### src/rtl/cp0_unit_pkg.sv
// CP0 shared definitions: register numbers, exception codes, field positions.
package cp0_unit_pkg;

    localparam logic [4:0] CP0_SR    = 5'd12;
    localparam logic [4:0] CP0_CAUSE = 5'd13;
    localparam logic [4:0] CP0_EPC   = 5'd14;
    localparam logic [4:0] CP0_PRID  = 5'd15;

    localparam logic [4:0] EXC_INT  = 5'd0;
    localparam logic [4:0] EXC_ADEL = 5'd4;
    localparam logic [4:0] EXC_ADES = 5'd5;
    localparam logic [4:0] EXC_RI   = 5'd10;
    localparam logic [4:0] EXC_OV   = 5'd12;

    localparam logic [31:0] HANDLER_ADDR = 32'h0000_4180;

    localparam int SR_IE_BIT    = 0;
    localparam int SR_EXL_BIT   = 1;
    localparam int IM_LO        = 10;
    localparam int IM_HI        = 15;
    localparam int CAUSE_BD_BIT = 31;
    localparam int EXC_LO       = 2;
    localparam int EXC_HI       = 6;

endpackage

### src/rtl/cp0_unit.sv
// Coprocessor-0: SR/Cause/EPC/PRId, exception and interrupt request
// generation for the M stage.
module cp0_unit
    import cp0_unit_pkg::*;
#(
    parameter logic [31:0] PRID  = 32'h0000_0721,
    parameter int          IRQ_W = 6
) (
    input  logic        clk,
    input  logic        reset,
    input  logic [31:0] pc_m,
    input  logic        bd_m,
    input  logic [4:0]  exc_m,
    input  logic [5:0]  hwint,
    input  logic [4:0]  cp0_addr,
    input  logic        cp0_we,
    input  logic [31:0] cp0_wdata,
    input  logic        eret_m,
    output logic [31:0] cp0_rdata,
    output logic [31:0] epc,
    output logic        req
);

    logic [5:0]  sr_im;
    logic        sr_exl;
    logic        sr_ie;
    logic        cause_bd;
    logic [5:0]  cause_ip;
    logic [4:0]  cause_exc;
    logic [31:0] epc_q;

    logic        int_req;
    logic        exc_req;
    logic [31:0] pc_al;
    logic [31:0] epc_new;

    assign int_req = (|(hwint & sr_im)) & sr_ie & ~sr_exl;
    assign exc_req = (exc_m != 5'd0) & ~sr_exl;
    assign req     = int_req | exc_req;

    // A delay-slot instruction restarts at its branch.
    assign pc_al   = {pc_m[31:2], 2'b00};
    assign epc_new = bd_m ? pc_al - 32'd4 : pc_al;

    assign epc = (cp0_we && cp0_addr == CP0_EPC)
                 ? {cp0_wdata[31:2], 2'b00} : epc_q;

    always_ff @(posedge clk) begin
        if (!reset) begin
            sr_im     <= '0;
            sr_exl    <= 1'b0;
            sr_ie     <= 1'b0;
            cause_bd  <= 1'b0;
            cause_ip  <= '0;
            cause_exc <= '0;
            epc_q     <= '0;
        end else begin
            cause_ip <= hwint;
            if (req) begin
                sr_exl    <= 1'b1;
                cause_exc <= int_req ? EXC_INT : exc_m;
                cause_bd  <= bd_m;
                epc_q     <= epc_new;
            end else begin
                if (cp0_we) begin
                    unique case (cp0_addr)
                        CP0_SR: begin
                            sr_im  <= cp0_wdata[IM_HI:IM_LO];
                            sr_exl <= cp0_wdata[SR_EXL_BIT];
                            sr_ie  <= cp0_wdata[SR_IE_BIT];
                        end
                        CP0_EPC: epc_q <= {cp0_wdata[31:2], 2'b00};
                        default: ;
                    endcase
                end
                // Placed after the SR write so eret wins on EXL.
                if (eret_m)
                    sr_exl <= 1'b0;
            end
        end
    end

    always_comb begin
        cp0_rdata = '0;
        unique case (cp0_addr)
            CP0_SR: begin
                cp0_rdata[IM_HI:IM_LO]  = sr_im;
                cp0_rdata[SR_EXL_BIT]   = sr_exl;
                cp0_rdata[SR_IE_BIT]    = sr_ie;
            end
            CP0_CAUSE: begin
                cp0_rdata[CAUSE_BD_BIT]  = cause_bd;
                cp0_rdata[IM_HI:IM_LO]   = cause_ip;
                cp0_rdata[EXC_HI:EXC_LO] = cause_exc;
            end
            CP0_EPC:  cp0_rdata = epc_q;
            CP0_PRID: cp0_rdata = PRID;
            default:  cp0_rdata = '0;
        endcase
    end

endmodule

### config.mk
export PLATFORM = ihp-sg13g2
export DESIGN_NAME = cp0_unit
export DESIGN_NICKNAME = d
export VERILOG_FILES = /design/src/rtl/cp0_unit_pkg.sv /design/src/rtl/cp0_unit.sv
export SDC_FILE = /design/constraint.sdc
export NUM_CORES = 1
export LEC_CHECK = 0
export ABC_CLOCK_PERIOD_IN_PS = 1800
export BUFFER_PORTS_ARGS = -buffer_cell sg13g2_buf_2
export CAP_MARGIN = 20
export CORE_MARGIN = 20
export CORE_UTILIZATION = 45
export CTS_CLUSTER_SIZE = 5
export DETAILED_ROUTE_END_ITERATION = 16
export PLACE_DENSITY_LB_ADDON = 0.3
export SLEW_MARGIN = 25
export SYNTH_ARGS = -nofsm -noshare
export SYNTH_HDL_FRONTEND = slang
export SYNTH_SLANG_ARGS = --single-unit
### constraint.sdc
create_clock -name clk -period 1.8 [get_ports clk]
set_input_delay 0.27 -clock clk [delete_from_list [all_inputs] [get_ports clk]]
set_output_delay 0.27 -clock clk [all_outputs]
set_load 0.02 [all_outputs]
### ihp-sg13g2_excerpts/config.mk
# Excerpt of ihp-sg13g2/config.mk
# A value set with ?= is a default, which the design's own settings replace.
export DONT_USE_CELLS += \
sg13g2_lgcp_1 \
sg13g2_sighold \
sg13g2_slgcp_1 \
sg13g2_dfrbp_2
export CORE_MARGIN ?= 17.5
export PLACE_DENSITY ?= 0.65
export MIN_ROUTING_LAYER    ?= Metal2
export MAX_ROUTING_LAYER    ?= Metal5
### ihp-sg13g2_excerpts/tech.lef
# Excerpt of ihp-sg13g2/lef/sg13g2_tech.lef
LAYER Metal2
  TYPE ROUTING ;
  DIRECTION VERTICAL ;
  PITCH 0.48 ;
  WIDTH 0.20 ;
END Metal2
LAYER Metal3
  TYPE ROUTING ;
  DIRECTION HORIZONTAL ;
  PITCH 0.42 ;
  WIDTH 0.20 ;
END Metal3
LAYER Metal4
  TYPE ROUTING ;
  DIRECTION VERTICAL ;
  PITCH 0.48 ;
  WIDTH 0.20 ;
END Metal4
LAYER Metal5
  TYPE ROUTING ;
  DIRECTION HORIZONTAL ;
  PITCH 0.42 ;
  WIDTH 0.20 ;
END Metal5
# Excerpt of ihp-sg13g2/lef/sg13g2_stdcell.lef
SITE CoreSite
  CLASS CORE ;
  SIZE 0.48 BY 3.78 ;
END CoreSite
### ihp-sg13g2_excerpts/setRC.tcl
# Excerpt of ihp-sg13g2/setRC.tcl
# kohm/um and pF/um, for estimates until the routed wires are extracted.
set_layer_rc -layer Metal2 -resistance 2.53519E-03 -capacitance 1.69121E-04
set_layer_rc -layer Metal3 -resistance 1.54329E-03 -capacitance 1.82832E-04
set_layer_rc -layer Metal4 -resistance 6.31424E-04 -capacitance 1.66454E-04
set_layer_rc -layer Metal5 -resistance 6.84051E-04 -capacitance 8.57431E-05
set_wire_rc -signal -resistance 2.07259E-03 -capacitance 1.73072E-04
set_wire_rc -clock -resistance 2.48603E-03 -capacitance 1.44812E-04
### ihp-sg13g2_excerpts/cells.lib
/* Parts of the Liberty data used for synthesis and timing (excerpt, values as in the source). It
   holds, for a selection of cell families, the type with the most instances after synthesis (run
   1). Some cells of the worst setup path after layout (run 1) are included. Delay tables are given
   for some arcs of that path, cut to the rows and columns near its slews and loads. Of an arc's
   conditions, only those that set its delay on the path are kept. Other cells, attributes and
   tables are omitted. */
/* ihp-sg13g2/lib/sg13g2_stdcell_typ_1p20V_25C.lib */
library (sg13g2_stdcell_typ_1p20V_25C) {
  delay_model : table_lookup;
  capacitive_load_unit (1,pf);
  leakage_power_unit : "1pW";
  time_unit : "1ns";
  voltage_unit : "1V";
  nom_temperature : 25;
  nom_voltage : 1.2;
  operating_conditions (sg13g2_stdcell_typ_1p20V_25C) {
    process : 1;
    temperature : 25;
    voltage : 1.2;
  }
  lu_table_template (TIMING_DELAY_7x7ds1) {
    variable_1 : input_net_transition;
    variable_2 : total_output_net_capacitance;
  }
  cell (sg13g2_a21oi_1) {
    area : 9.072;
    cell_leakage_power : 114.477;
    pin (Y) {
      direction : "output";
      function : "!((A1*A2)+B1)";
    }
    pin (A1) {
      direction : "input";
      capacitance : 0.00301392;
      rise_capacitance : 0.00298592;
      fall_capacitance : 0.00304192;
    }
    pin (A2) {
      direction : "input";
      capacitance : 0.00304949;
      rise_capacitance : 0.00309582;
      fall_capacitance : 0.00300316;
    }
    pin (B1) {
      direction : "input";
      capacitance : 0.00287829;
      rise_capacitance : 0.0029488;
      fall_capacitance : 0.00280779;
    }
  }
  cell (sg13g2_and2_1) {
    area : 9.072;
    cell_leakage_power : 137.61;
    pin (X) {
      direction : "output";
      function : "(A*B)";
    }
    pin (A) {
      direction : "input";
      capacitance : 0.00254256;
      rise_capacitance : 0.00254437;
      fall_capacitance : 0.00254074;
    }
    pin (B) {
      direction : "input";
      capacitance : 0.00253612;
      rise_capacitance : 0.0025895;
      fall_capacitance : 0.00248274;
    }
  }
  cell (sg13g2_buf_2) {
    area : 9.072;
    pin (X) {
      direction : "output";
      function : "A";
      timing () {
        related_pin : "A";
        timing_sense : positive_unate;
        timing_type : combinational;
        cell_rise (TIMING_DELAY_7x7ds1) {
          index_1 ("0.0966, 0.174");
          index_2 ("0.001, 0.0468, 0.078, 0.1296");
          values ( \
            "0.0935084, 0.164723, 0.20844, 0.280341", \
            "0.117733, 0.190429, 0.234213, 0.306203" \
          );
        }
        cell_fall (TIMING_DELAY_7x7ds1) {
          index_1 ("0.0186, 0.0966, 0.174");
          index_2 ("0.001, 0.0468");
          values ( \
            "0.0610477, 0.122568", \
            "0.0973287, 0.160149", \
            "0.121182, 0.185907" \
          );
        }
      }
    }
    pin (A) {
      direction : "input";
      capacitance : 0.00261926;
      rise_capacitance : 0.002663;
      fall_capacitance : 0.00257552;
    }
  }
  cell (sg13g2_dfrbpq_1) {
    area : 48.9888;
    cell_leakage_power : 510.516;
    pin (Q) {
      direction : "output";
      function : "IQ";
    }
    pin (CLK) {
      direction : "input";
      capacitance : 0.00276968;
      rise_capacitance : 0.00296935;
      fall_capacitance : 0.00253673;
    }
    pin (D) {
      direction : "input";
      capacitance : 0.00141962;
      rise_capacitance : 0.00140953;
      fall_capacitance : 0.00142972;
    }
    pin (RESET_B) {
      direction : "input";
      capacitance : 0.00508666;
      rise_capacitance : 0.00509659;
      fall_capacitance : 0.00507838;
    }
    ff (IQ,IQN) {
      clear : "RESET_B'";
      clocked_on : "CLK";
      next_state : "D";
    }
  }
  cell (sg13g2_mux2_1) {
    area : 18.144;
    cell_leakage_power : 246.339;
    pin (X) {
      direction : "output";
      function : "(!S*A0)+(S*A1)";
      timing () {
        related_pin : "S";
        timing_sense : negative_unate;
        timing_type : combinational;
        when : "(A0 * !A1)";
        cell_fall (TIMING_DELAY_7x7ds1) {
          index_1 ("0.0966, 0.174");
          index_2 ("0.001, 0.0234");
          values ( \
            "0.171992, 0.237997", \
            "0.193266, 0.259153" \
          );
        }
      }
    }
    pin (A0) {
      direction : "input";
      capacitance : 0.00278055;
      rise_capacitance : 0.00282301;
      fall_capacitance : 0.00273808;
    }
    pin (A1) {
      direction : "input";
      capacitance : 0.00288461;
      rise_capacitance : 0.0029269;
      fall_capacitance : 0.00284232;
    }
    pin (S) {
      direction : "input";
      capacitance : 0.00505031;
      rise_capacitance : 0.00509659;
      fall_capacitance : 0.00500403;
    }
  }
  cell (sg13g2_nand3b_1) {
    area : 12.7008;
    pin (Y) {
      direction : "output";
      function : "!(!A_N*B*C)";
      timing () {
        related_pin : "A_N";
        timing_sense : positive_unate;
        timing_type : combinational;
        cell_fall (TIMING_DELAY_7x7ds1) {
          index_1 ("0.0186, 0.0966");
          index_2 ("0.001, 0.0234");
          values ( \
            "0.0761481, 0.214057", \
            "0.107709, 0.245637" \
          );
        }
      }
    }
    pin (A_N) {
      direction : "input";
      capacitance : 0.00222256;
      rise_capacitance : 0.00225252;
      fall_capacitance : 0.00219259;
    }
    pin (B) {
      direction : "input";
      capacitance : 0.00297309;
      rise_capacitance : 0.00307879;
      fall_capacitance : 0.00286738;
    }
    pin (C) {
      direction : "input";
      capacitance : 0.00298984;
      rise_capacitance : 0.00311115;
      fall_capacitance : 0.00286853;
    }
  }
  cell (sg13g2_nor2_1) {
    area : 7.2576;
    cell_leakage_power : 82.9235;
    pin (Y) {
      direction : "output";
      function : "!(A+B)";
    }
    pin (A) {
      direction : "input";
      capacitance : 0.00304068;
      rise_capacitance : 0.00301218;
      fall_capacitance : 0.00306918;
    }
    pin (B) {
      direction : "input";
      capacitance : 0.00291906;
      rise_capacitance : 0.00299277;
      fall_capacitance : 0.00284534;
    }
  }
  cell (sg13g2_nor4_2) {
    area : 21.7728;
    pin (Y) {
      direction : "output";
      function : "!(A+B+C+D)";
      timing () {
        related_pin : "D";
        timing_sense : negative_unate;
        timing_type : combinational;
        cell_rise (TIMING_DELAY_7x7ds1) {
          index_1 ("0.174, 0.3294");
          index_2 ("0.001, 0.0468");
          values ( \
            "0.10441, 0.392836", \
            "0.129409, 0.45039" \
          );
        }
      }
    }
    pin (A) {
      direction : "input";
      capacitance : 0.00575888;
      rise_capacitance : 0.00569235;
      fall_capacitance : 0.0058254;
    }
    pin (B) {
      direction : "input";
      capacitance : 0.00571716;
      rise_capacitance : 0.00569981;
      fall_capacitance : 0.0057345;
    }
    pin (C) {
      direction : "input";
      capacitance : 0.00567206;
      rise_capacitance : 0.00570015;
      fall_capacitance : 0.00564397;
    }
    pin (D) {
      direction : "input";
      capacitance : 0.00553397;
      rise_capacitance : 0.00571868;
      fall_capacitance : 0.00534926;
    }
  }
}
The excerpt's cells in the synthesized netlist (run 1):

Instances and area
* dfrbpq_1: number 50, total area 2449.4 um^2
* a21oi_1: number 42, total area 381.0 um^2
* mux2_1: number 36, total area 653.2 um^2
* nor2_1: number 36, total area 261.3 um^2
* and2_1: number 26, total area 235.9 um^2
* nor4_2: number 6, total area 130.6 um^2
* buf_2: number 5, total area 45.4 um^2
* nand3b_1: number 2, total area 25.4 um^2
* other types (24): number 209, total area 1973.5 um^2
* total: number 412, total area 6155.7 um^2

Cell delays on the worst setup path of the routed design (run 1):

Loads are pin plus wire capacitance. Wire resistance can move a delay away from a plain table lookup.

* path kind: input to output
* input arrival: 0.2700 ns

Arc by arc
* buf_2: pins A to X, edge in and out fall to fall, wire delay to the input 0.0000 ns, input transition 0.0001 ns, fanout 1, output load 0.0033 pF, arc delay 0.0555 ns
* nand3b_1: pins A_N to Y, edge in and out fall to fall, wire delay to the input 0.0000 ns, input transition 0.0183 ns, fanout 5, output load 0.0214 pF, arc delay 0.2016 ns
* nor4_2: pins D to Y, edge in and out fall to rise, wire delay to the input 0.0003 ns, input transition 0.1964 ns, fanout 2, output load 0.0075 pF, arc delay 0.1494 ns
* buf_2: pins A to X, edge in and out rise to rise, wire delay to the input 0.0001 ns, input transition 0.1423 ns, fanout 8, output load 0.0553 pF, arc delay 0.1912 ns
* buf_2: pins A to X, edge in and out rise to rise, wire delay to the input 0.0012 ns, input transition 0.1198 ns, fanout 8, output load 0.0562 pF, arc delay 0.1848 ns
* mux2_1: pins S to X, edge in and out rise to fall, wire delay to the input 0.0014 ns, input transition 0.1214 ns, fanout 2, output load 0.0102 pF, arc delay 0.2060 ns
* buf_2: pins A to X, edge in and out fall to fall, wire delay to the input 0.0000 ns, input transition 0.0546 ns, fanout 1, output load 0.0237 pF, arc delay 0.1084 ns

* arrival time: 1.3704 ns
* required time: 1.5300 ns
* slack: 0.1596 ns

==> run metrics, run 1 <==
worst-margin pin slew=0.5307 ns; Post-Syn Area=0.006156 mm²; fin crit share=0.9113; # Taps=0; GPL Wtd Cong=0.5897; minimum period implied by the final worst setup slack=about 1.6 ns; Final setup viols=0; routed wire length=approximately 16 mm; # diodes=0; Syn Inst Count=around 400; Max Slew Vio Count=0; crit path buf inv count=4; Die X-Extent=~160 µm; Fin. Hold Viols=0; most frequent cells after synthesis=dfrbpq_1, a21oi_1, mux2_1, nor2_1, nor3_1; sequential area share after synthesis=0.3979; most frequent cell after synthesis=dfrbpq_1; Synth warnings=1; status=finished, final reports clean; CP Launch Point=cp0_addr[4]; most frequent cell on the critical path=buf_2; RSZ-0062 raised after global routing=no; IO Port Bufs=between 100 and 150; first-pass GRT wire length=about 24 mm; vias=about 3.5k; Worst EP required=1.53 ns; Worst Setup Start Kind=input pin; Post-Layout Cell Count=roughly 620; top cell type's share of synthesized area=0.3979; LEAKAGE=approximately 360 nW; FP Rows=30; CP Capture Point=epc[22]; Cell variety after synth=32; Critical Path AT=1.37 ns; synth top area cells=dfrbpq_1, mux2_1, a21oi_1; number of synthesized register bits=50; area delta synth->final=30.09%; initial antenna violation count=0; Setup Skew=~0.0093 ns; CTS max path bufs=2; max frequency=609.6 MHz; Initial Util=0.4654; flop-to-flop setup slack=about 0.33 ns; die area=around 0.025 mm²; DRT iter0 DRCs=137; DR WL/cell=roughly 26 µm; Worst-Skew Late Latency=around 0.24 ns; DRC=0; R2R cell count=6; grt total ovfl=0; router iterations before antenna repair=4; # clock sinks=50; Max-Cap Viols=0; Routed Antenna Nets=0; vias per cell=between 5 and 6; FF-to-FF End=sr_im[2]; Die Ht=about 160 µm; worst hold path class=input pin to register; vias in the first global route=around 3.6k; CTS buffer count=9; count of cells resized by post-cts repair=0; Final nets=704; CTS tree=done; FF-to-FF Start=sr_im[0]; HPWL after DPL=13.60 mm; root buf cell=buf_4; dpl cells=about 610; CTS Hold Bufs=0; final core utilization=0.6055; # fillers=between 700 and 800; I/O Pins=150; CP max stage delay=0.21 ns; Setup crit end kind=primary output; worst ir drop on vdd=about 3500 µV; crit path max fanout=8; Setup TNS=0 ns; Slew Limit Headroom=0.7884; pin count of the biggest net entering global routing=9; Crit Path Category=input pin to primary output; ys flop type=dfrbpq_1; htree depth=3; leading area contributor after synthesis=dfrbpq_1; share of cells above drive strength 1=0.2777; max-fanout violation count=0; Setup Buffers After CTS=0; Mean Syn Cell Area=roughly 15 µm²; CP max stage cell=mux2_1; Core Region=around 0.013 mm²; Reg clk slew, reported paths=roughly 0.050 ns; Tot GR Track Use=0.08626; WP depth=7; worst hold slack=about 0.19 ns; Pwr per Cell Area=~310 mW/mm²; crit-path cells=buf_2, nand3b_1, nor4_2, buf_2, buf_2, mux2_1, buf_2; Largest delay share family, worst path=buffers and inverters
## stage by stage
step / total power, mW / area [µm²] / setup WS, ns
final: 2.484 / 8009 / 0.1596
after CTS: 2.501 / 8009 / 0.1549
after global placement: 2.040 / 7845 / 0.1872
after global routing: 2.581 / 8009 / 0.06168
after detailed placement: 2.053 / 7845 / 0.1546
after floorplan: 1.863 / 6519 / 0.4366
## power by group
group	switching, mW	internal, mW
registers	0.0269	1.58
logic	0.239	0.184
clock network	0.255	0.195
total	0.521	1.96
## cells by family (layout without fill, tap and decap cells)
group,count (synthesis),count (layout),synth area share
DFF,50,50,0.3979
xor gates and xnor gates,17,17,0.04009
muxes,36,36,0.1061
buffers and inverters,53,214,0.06337
and+or+nand+nor,175,175,0.2673
other,2,52,0.002358
AOI/OAI and AO/OA,79,79,0.1228
## metal layers
layer | vias up | track usage | routed length (µm) | part of all wire
Metal5 | - | 0 | 0 | 0
Metal4 | 0 | 0 | 389 | 0.024
Metal3 | 63 | 0.1379 | 7207 | 0.45
Metal2 | 1566 | 0.2162 | 8334 | 0.52
Metal1 | 1840 | - | - | -
## sequential cells by signal, indices dropped and copies added, names as in the netlist
name,count
sr_exl,1
cause_bd,1
cause_exc,5
sr_im,6
cause_ip,6
sr_ie,1
epc_q,30
## placed cells by master (no fill, tap or decap), drive strengths merged, types with 2 or more instances in the layout
cell / instances
xor2: 3
and3: 3
nand3b: 2
buf: 189
or4: 3
nand2b: 12
inv: 25
nor2b: 6
nor4: 21
a21oi: 42
nand2: 19
mux2: 36
xnor2: 14
nand4: 6
or2: 2
a221oi: 2
nor2: 36
tielo: 2
nor3: 29
dfrbpq: 50
nand3: 8
a22oi: 14
tiehi: 50
and2: 26
o21ai: 20
## cell type report
type	count	area, µm²	share of cell area
inverters	19	103.4	0.01291
multi-input cells	307	3302	0.4123
tie cells	52	377.4	0.04712
repair buffers	180	1613	0.2014
clock inverters	6	32.66	0.004078
clock buffers	9	130.6	0.01631
flip-flops and latches	50	2449	0.3058
## worst min path at each step
stage | from | endpoint | depth (start not counted)
2_1_floorplan | cause_exc[0] | cause_exc[0] | 2
3_3_place_gp | cause_exc[2] | cause_exc[2] | 2
3_5_place_dp | cause_exc[2] | cause_exc[2] | 2
4_1_cts | hwint[3] | cause_ip[3] | 2
5_1_grt | hwint[4] | cause_ip[4] | 2
6_report | hwint[0] | cause_ip[0] | 2
(Power assumes the default switching activity.)
==> run 2: changes to the inputs <==
Settings changed: CORE_MARGIN 20 to unset.
==> run metrics, run 2 (synthesized netlist as in run 1, its figures left out) <==
Die Ht=152.0 µm (was 157.0 µm); DRT iter0 DRCs=251 (was 137); Pwr per Cell Area=310.8 mW/mm² (was 310.2 mW/mm²); IO Port Bufs=145 (unchanged); Worst Setup Start Kind=input pin (unchanged); Max-Cap Viols=0 (unchanged); Worst EP required=1.53 ns (about the same); CP max stage cell=nand3b_1 (was mux2_1); grt total ovfl=0 (unchanged); Die X-Extent=152.0 µm (was 157.0 µm); RSZ-0062 raised after global routing=no (unchanged); # Taps=0 (unchanged); Setup Buffers After CTS=0 (unchanged); worst hold path class=input pin to register (unchanged); crit path buf inv count=4 (unchanged); FP Rows=30 (unchanged); min-delay src=hwint[3] (was hwint[0]); router iterations before antenna repair=4 (unchanged); htree depth=3 (unchanged); worst-margin pin slew=0.4861 ns (was 0.5307 ns); FF-to-FF Start=sr_im[5] (was sr_im[0]); max frequency=607.3 MHz (was 609.6 MHz); # fillers=724 (was 773); CP max stage delay=0.20 ns (was 0.21 ns); wl on Metal2=8.164 mm (was 8.334 mm); worst setup margin=0.1533 ns (was 0.1596 ns); Largest delay share family, worst path=buffers and inverters (unchanged); Max Slew Vio Count=0 (unchanged); most frequent cell on the critical path=buf_2 (unchanged); status=finished, final reports clean (unchanged); CTS max path bufs=2 (unchanged); Tot GR Track Use=0.09086 (was 0.08626); Initial Util=0.4654 (unchanged); crit-path cells=buf_2, nand3b_1, nor4_2, buf_2, buf_2, mux2_1, buf_2 (unchanged); Post-Layout Cell Count=623 (unchanged); routed wire length=15.92 mm (was 15.93 mm); Setup TNS=0 ns (unchanged); Metal4 Wirelength=531 µm (was 389 µm); LEAKAGE=367.1 nW (was 357.1 nW); Metal3 routed WL=7.223 mm (was 7.207 mm); first-pass GRT wire length=24.11 mm (was 23.68 mm); Routed Antenna Nets=0 (unchanged); top sig layer=Metal4 (unchanged); GPL Wtd Cong=0.5704 (was 0.5897); Setup crit end kind=primary output (unchanged); count of cells resized by post-cts repair=0 (unchanged); Critical Path AT=1.38 ns (was 1.37 ns); vias per cell=5.629 (was 5.568); CTS tree=done (unchanged); max-fanout violation count=0 (unchanged); Fin. Hold Viols=0 (unchanged); max reg flops=30 (unchanged); Crit Path Category=input pin to primary output (unchanged); I/O Pins=150 (unchanged); Final setup viols=0 (unchanged); vias in the first global route=3610 (was 3617); # clock sinks=50 (unchanged); Setup Skew=0.006303 ns (was 0.009333 ns); commonest non-fill, non-tap cell in the layout=buf_2 (unchanged); CP Launch Point=cp0_addr[4] (unchanged); most frequent cells in the layout=buf_2, dfrbpq_1, tiehi (unchanged); DRC=0 (unchanged); worst ir drop on vdd=7104 µV (was 3528 µV); initial antenna violation count=0 (unchanged); Reg with most FFs=epc_q (unchanged); fin crit share=0.9149 (was 0.9113); CTS buffer count=9 (unchanged); share of cells above drive strength 1=0.2713 (was 0.2777); Top Registers=epc_q x30, cause_ip x6, sr_im x6 (unchanged); # diodes=0 (unchanged); dpl cells=608 (unchanged); Final nets=704 (unchanged); minimum period implied by the final worst setup slack=1.647 ns (was 1.640 ns); crit path max fanout=8 (unchanged); pre-CTS setup slack=0.1419 ns (was 0.1546 ns); Worst-Skew Late Latency=0.23 ns (was 0.24 ns); root buf cell=buf_4 (unchanged); Core Region=0.01323 mm² (unchanged); die area=0.02309 mm² (was 0.02464 mm²); vias=3507 (was 3469); CTS Hold Bufs=0 (unchanged); DR WL/cell=25.55 µm (was 25.57 µm); Reg clk slew, reported paths=0.05 ns (about the same); area delta synth->final=29.97% (was 30.09%); Slew Limit Headroom=0.8061 (was 0.7884); HPWL after DPL=13.49 mm (was 13.60 mm); pin count of the biggest net entering global routing=9 (unchanged)
run 2: cell types whose count changed in the layout (fill, tap and decap cells not counted):
| cell | delta |
|---|---|
| buf_2 | -4 |
| buf_1 | +4 |
run 2: routing by layer:
metal / vias up / track usage
Metal1: 1839 / -
Metal2: 1573 / 0.2280
Metal3: 95 / 0.1445
Metal4: 0 / 0.0009819
Metal5: - / 0
run 2: metrics by stage:
step / util / hold slack, ns / total power [mW] / instance area, µm²
3_5_place_dp: 0.5926 / 0.2915 / 2.050 / 7838
3_3_place_gp: 0.5926 / 0.2874 / 2.037 / 7838
6_report: 0.6049 / 0.1910 / 2.487 / 8002
4_1_cts: 0.6049 / 0.1793 / 2.500 / 8002
5_1_grt: 0.6049 / 0.1638 / 2.584 / 8002
2_1_floorplan: - / 0.2736 / 1.863 / 6519
run 2: power by group:
part           internal [mW]  switching, mW  total, mW
Combinational          0.182          0.241      0.423
Sequential              1.58         0.0259       1.61
Clock                  0.195          0.259      0.454
Total                   1.96          0.525       2.49
run 2: worst paths after layout:
check	to	cells after the start	slack [ns]
max	epc[27]	7	0.15
min	cause_ip[3]	2	0.19
max reg2reg	sr_im[5]	6	0.41
min reg2reg	cause_exc[0]	2	0.30
run 2: area by class of cell:
type / count / area (µm²) / share of cell area
clock buffer: 9 / 130.6 / 0.01633
multi-input combinational: 307 / 3302 / 0.4127
inverter: 19 / 103.4 / 0.01293
tie: 52 / 377.4 / 0.04717
sequential: 50 / 2449 / 0.3061
timing repair buffer: 180 / 1606 / 0.2007
clock inverter: 6 / 32.66 / 0.004082
==> run 3: changes to the inputs <==
Settings changed: ABC_AREA set to 1.
==> run metrics, run 3 <==
status=finished, final reports clean (unchanged); sequential share of power=0.649 (was 0.647); GPL Wtd Cong=0.5802 (was 0.5704); die area=0.02257 mm² (was 0.02309 mm²); area delta synth->final=32.33% (was 29.97%); Die Ht=150.2 µm (was 152.0 µm); Max Slew Vio Count=0 (unchanged); part of the power in combinational logic=0.165 (was 0.170); Routed Antenna Nets=0 (unchanged); max reg flops=30 (unchanged); minimum period implied by the final worst setup slack=1.577 ns (was 1.647 ns); Mean Syn Cell Area=12.27 µm² (was 14.94 µm²); fin crit share=0.8761 (was 0.9149); Crit Path Category=register to primary output (was input pin to primary output); count of cells resized by post-cts repair=0 (unchanged); commonest non-fill, non-tap cell in the layout=buf_2 (unchanged); worst hold slack=0.1823 ns (was 0.1910 ns); max-fanout violation count=0 (unchanged); Critical Path AT=1.31 ns (was 1.38 ns); Slew Limit Headroom=0.9002 (was 0.8061); initial antenna violation count=0 (unchanged); Pint=1.941 mW (was 1.961 mW); CTS max path bufs=2 (unchanged); Tot GR Track Use=0.09576 (was 0.09086); vias in the first global route=3723 (was 3610); CTS tree=done (unchanged); LEAKAGE=345.2 nW (was 367.1 nW); DRC=0 (unchanged); most frequent cells in the layout=buf_2, nand2_1, o21ai_1 (was buf_2, dfrbpq_1, tiehi); vias per cell=5.253 (was 5.629); Final nets=792 (was 704); Worst EP required=1.53 ns (about the same); top cell type's share of synthesized area=0.4098 (was 0.3979); worst hold path class=input pin to register (unchanged); Psw=531.1 µW (was 525.5 µW); max frequency=634.1 MHz (was 607.3 MHz); share of total power in the clock network=0.186 (was 0.183); Setup Skew=0.004472 ns (was 0.006303 ns); Fin. Hold Viols=0 (unchanged); ys flop type=dfrbpq_1 (unchanged); leading area contributor after synthesis=dfrbpq_1 (unchanged); IO Port Bufs=145 (unchanged); pin count of the biggest net entering global routing=9 (unchanged); DRT iter0 DRCs=211 (was 251); grt total ovfl=0 (unchanged); crit-path cells=nand2_1, nand3_1, o21ai_1, nand2_1, buf_1, buf_1, buf_2 (was buf_2, nand3b_1, nor4_2, buf_2, buf_2, mux2_1, buf_2); CP max stage cell=dfrbpq_1 (was nand3b_1); Pwr per Cell Area=312.6 mW/mm² (was 310.8 mW/mm²); Synth warnings=1 (unchanged); router iterations before antenna repair=4 (unchanged); # clock sinks=50 (unchanged); # diodes=0 (unchanged); Die X-Extent=150.2 µm (was 152.0 µm); Syn Inst Count=487 (was 412); dpl cells=696 (was 608); # Taps=0 (unchanged); Post-Syn Area=0.005977 mm² (was 0.006156 mm²); Cell variety after synth=29 (was 32); Setup Buffers After CTS=0 (unchanged); Setup TNS=0 ns (unchanged); htree depth=3 (unchanged); worst-margin pin slew=0.2501 ns (was 0.4861 ns); Worst Setup Start Kind=register (was input pin); Worst-Skew Late Latency=0.23 ns (about the same); CTS Hold Bufs=0 (unchanged); total power=2.473 mW (was 2.487 mW); crit path max fanout=7 (was 8); Reg clk slew, reported paths=0.05 ns (about the same); vias=3735 (was 3507); routed wire length=16.06 mm (was 15.92 mm); DR WL/cell=22.59 µm (was 25.55 µm); root buf cell=buf_4 (unchanged); Core Region=0.01301 mm² (was 0.01323 mm²); most frequent cells after synthesis=nand2_1, o21ai_1, inv_1, nor2_1, dfrbpq_1 (was dfrbpq_1, a21oi_1, mux2_1, nor2_1, nor3_1); sequential area share after synthesis=0.4098 (was 0.3979); first-pass GRT wire length=24.21 mm (was 24.11 mm); Initial Util=0.4594 (was 0.4654); RSZ-0062 raised after global routing=no (unchanged); number of synthesized register bits=50 (unchanged); sw frac=0.2148 (was 0.2113); Final setup viols=0 (unchanged); HPWL after DPL=13.77 mm (was 13.49 mm); Max-Cap Viols=0 (unchanged); synth top area cells=dfrbpq_1, o21ai_1, nand2_1 (was dfrbpq_1, mux2_1, a21oi_1); CP max stage delay=0.21 ns (was 0.20 ns); Reg with most FFs=epc_q (unchanged); I/O Pins=150 (unchanged); FP Rows=30 (unchanged); Top Registers=epc_q x30, cause_ip x6, sr_im x6 (unchanged); Post-Layout Cell Count=711 (was 623); share of cells above drive strength 1=0.2377 (was 0.2713); most frequent cell after synthesis=nand2_1 (was dfrbpq_1); worst ir drop on vdd=3761 µV (was 7104 µV); CTS buffer count=9 (unchanged); Setup crit end kind=primary output (unchanged)
[run 3: cell types whose count changed in the layout (fill, tap and decap cells not counted), moves of 21 or more]
cell / delta
nand2_1: +72
mux2_1: -35
o21ai_1: +54
nor2_1: +24
nor3_1: -21
inv_1: +44
and2_1: -25
[run 3: final timing paths]
kind	startpoint	slack, ns	depth (start not counted)	endpoint
max	sr_im[2]	0.22	7	req
min reg2reg	epc_q[31]	0.32	2	epc_q[31]
max reg2reg	sr_im[2]	0.38	9	epc_q[5]
min	hwint[5]	0.18	3	cause_ip[5]
[run 3: cell families (layout without fill, tap and decap cells)]
kind of cell,Yosys count,count (layout),share of synthesized area
flops,50,50,0.4098
xor+xnor,6,6,0.01457
compound gates,124,124,0.1925
buf+inv,94,268,0.09866
simple gates,210,210,0.2790
other cells,2,52,0.002429
mux,1,1,0.003036
[run 3: cell type report]
type                    instances  area (µm²)
multi-input cells             341        2923
clock inverters                 6       32.66
inverters                      67       379.2
clock buffers                   9       130.6
fillers                       774        5100
tie cells                      52       377.4
flip-flops and latches         50        2449
repair buffers                186        1617
[run 3: worst max-delay path, delay by kind of cell, from the launching register on]
family,cells,cell delay (ns)
AOI/OAI and AO/OA,1,0.16
buffers and inverters,3,0.41
DFF,1,0.21
and+or+nand+nor,3,0.30
[run 3: layer usage]
layer   vias up  track usage  wire, µm  share of wire
Metal4        0     0.002251       657          0.041
Metal2     1649       0.2460      8482           0.53
Metal3       92       0.1464      6923           0.43
Metal5        -            0         0              0
Metal1     1994            -         -              -
[run 3: power by group through the flow]
stage / combinational (mW) / clock (mW) / sequential (mW)
after detailed placement: 0.405 / 0 / 1.63
final: 0.408 / 0.460 / 1.60
after CTS: 0.407 / 0.474 / 1.60
after floorplan: 0.226 / 0 / 1.62
after global routing: 0.452 / 0.515 / 1.61
after global placement: 0.396 / 0 / 1.62
[run 3: stage by stage]
stage               area, µm²  setup WS (ns)  utilization
detailed placement       7746         0.2412       0.5954
CTS                      7909         0.2088       0.6080
floorplan                6340         0.4470            -
global placement         7746         0.2750       0.5954
finish                   7909         0.2231       0.6080
global route             7909        0.08702       0.6080
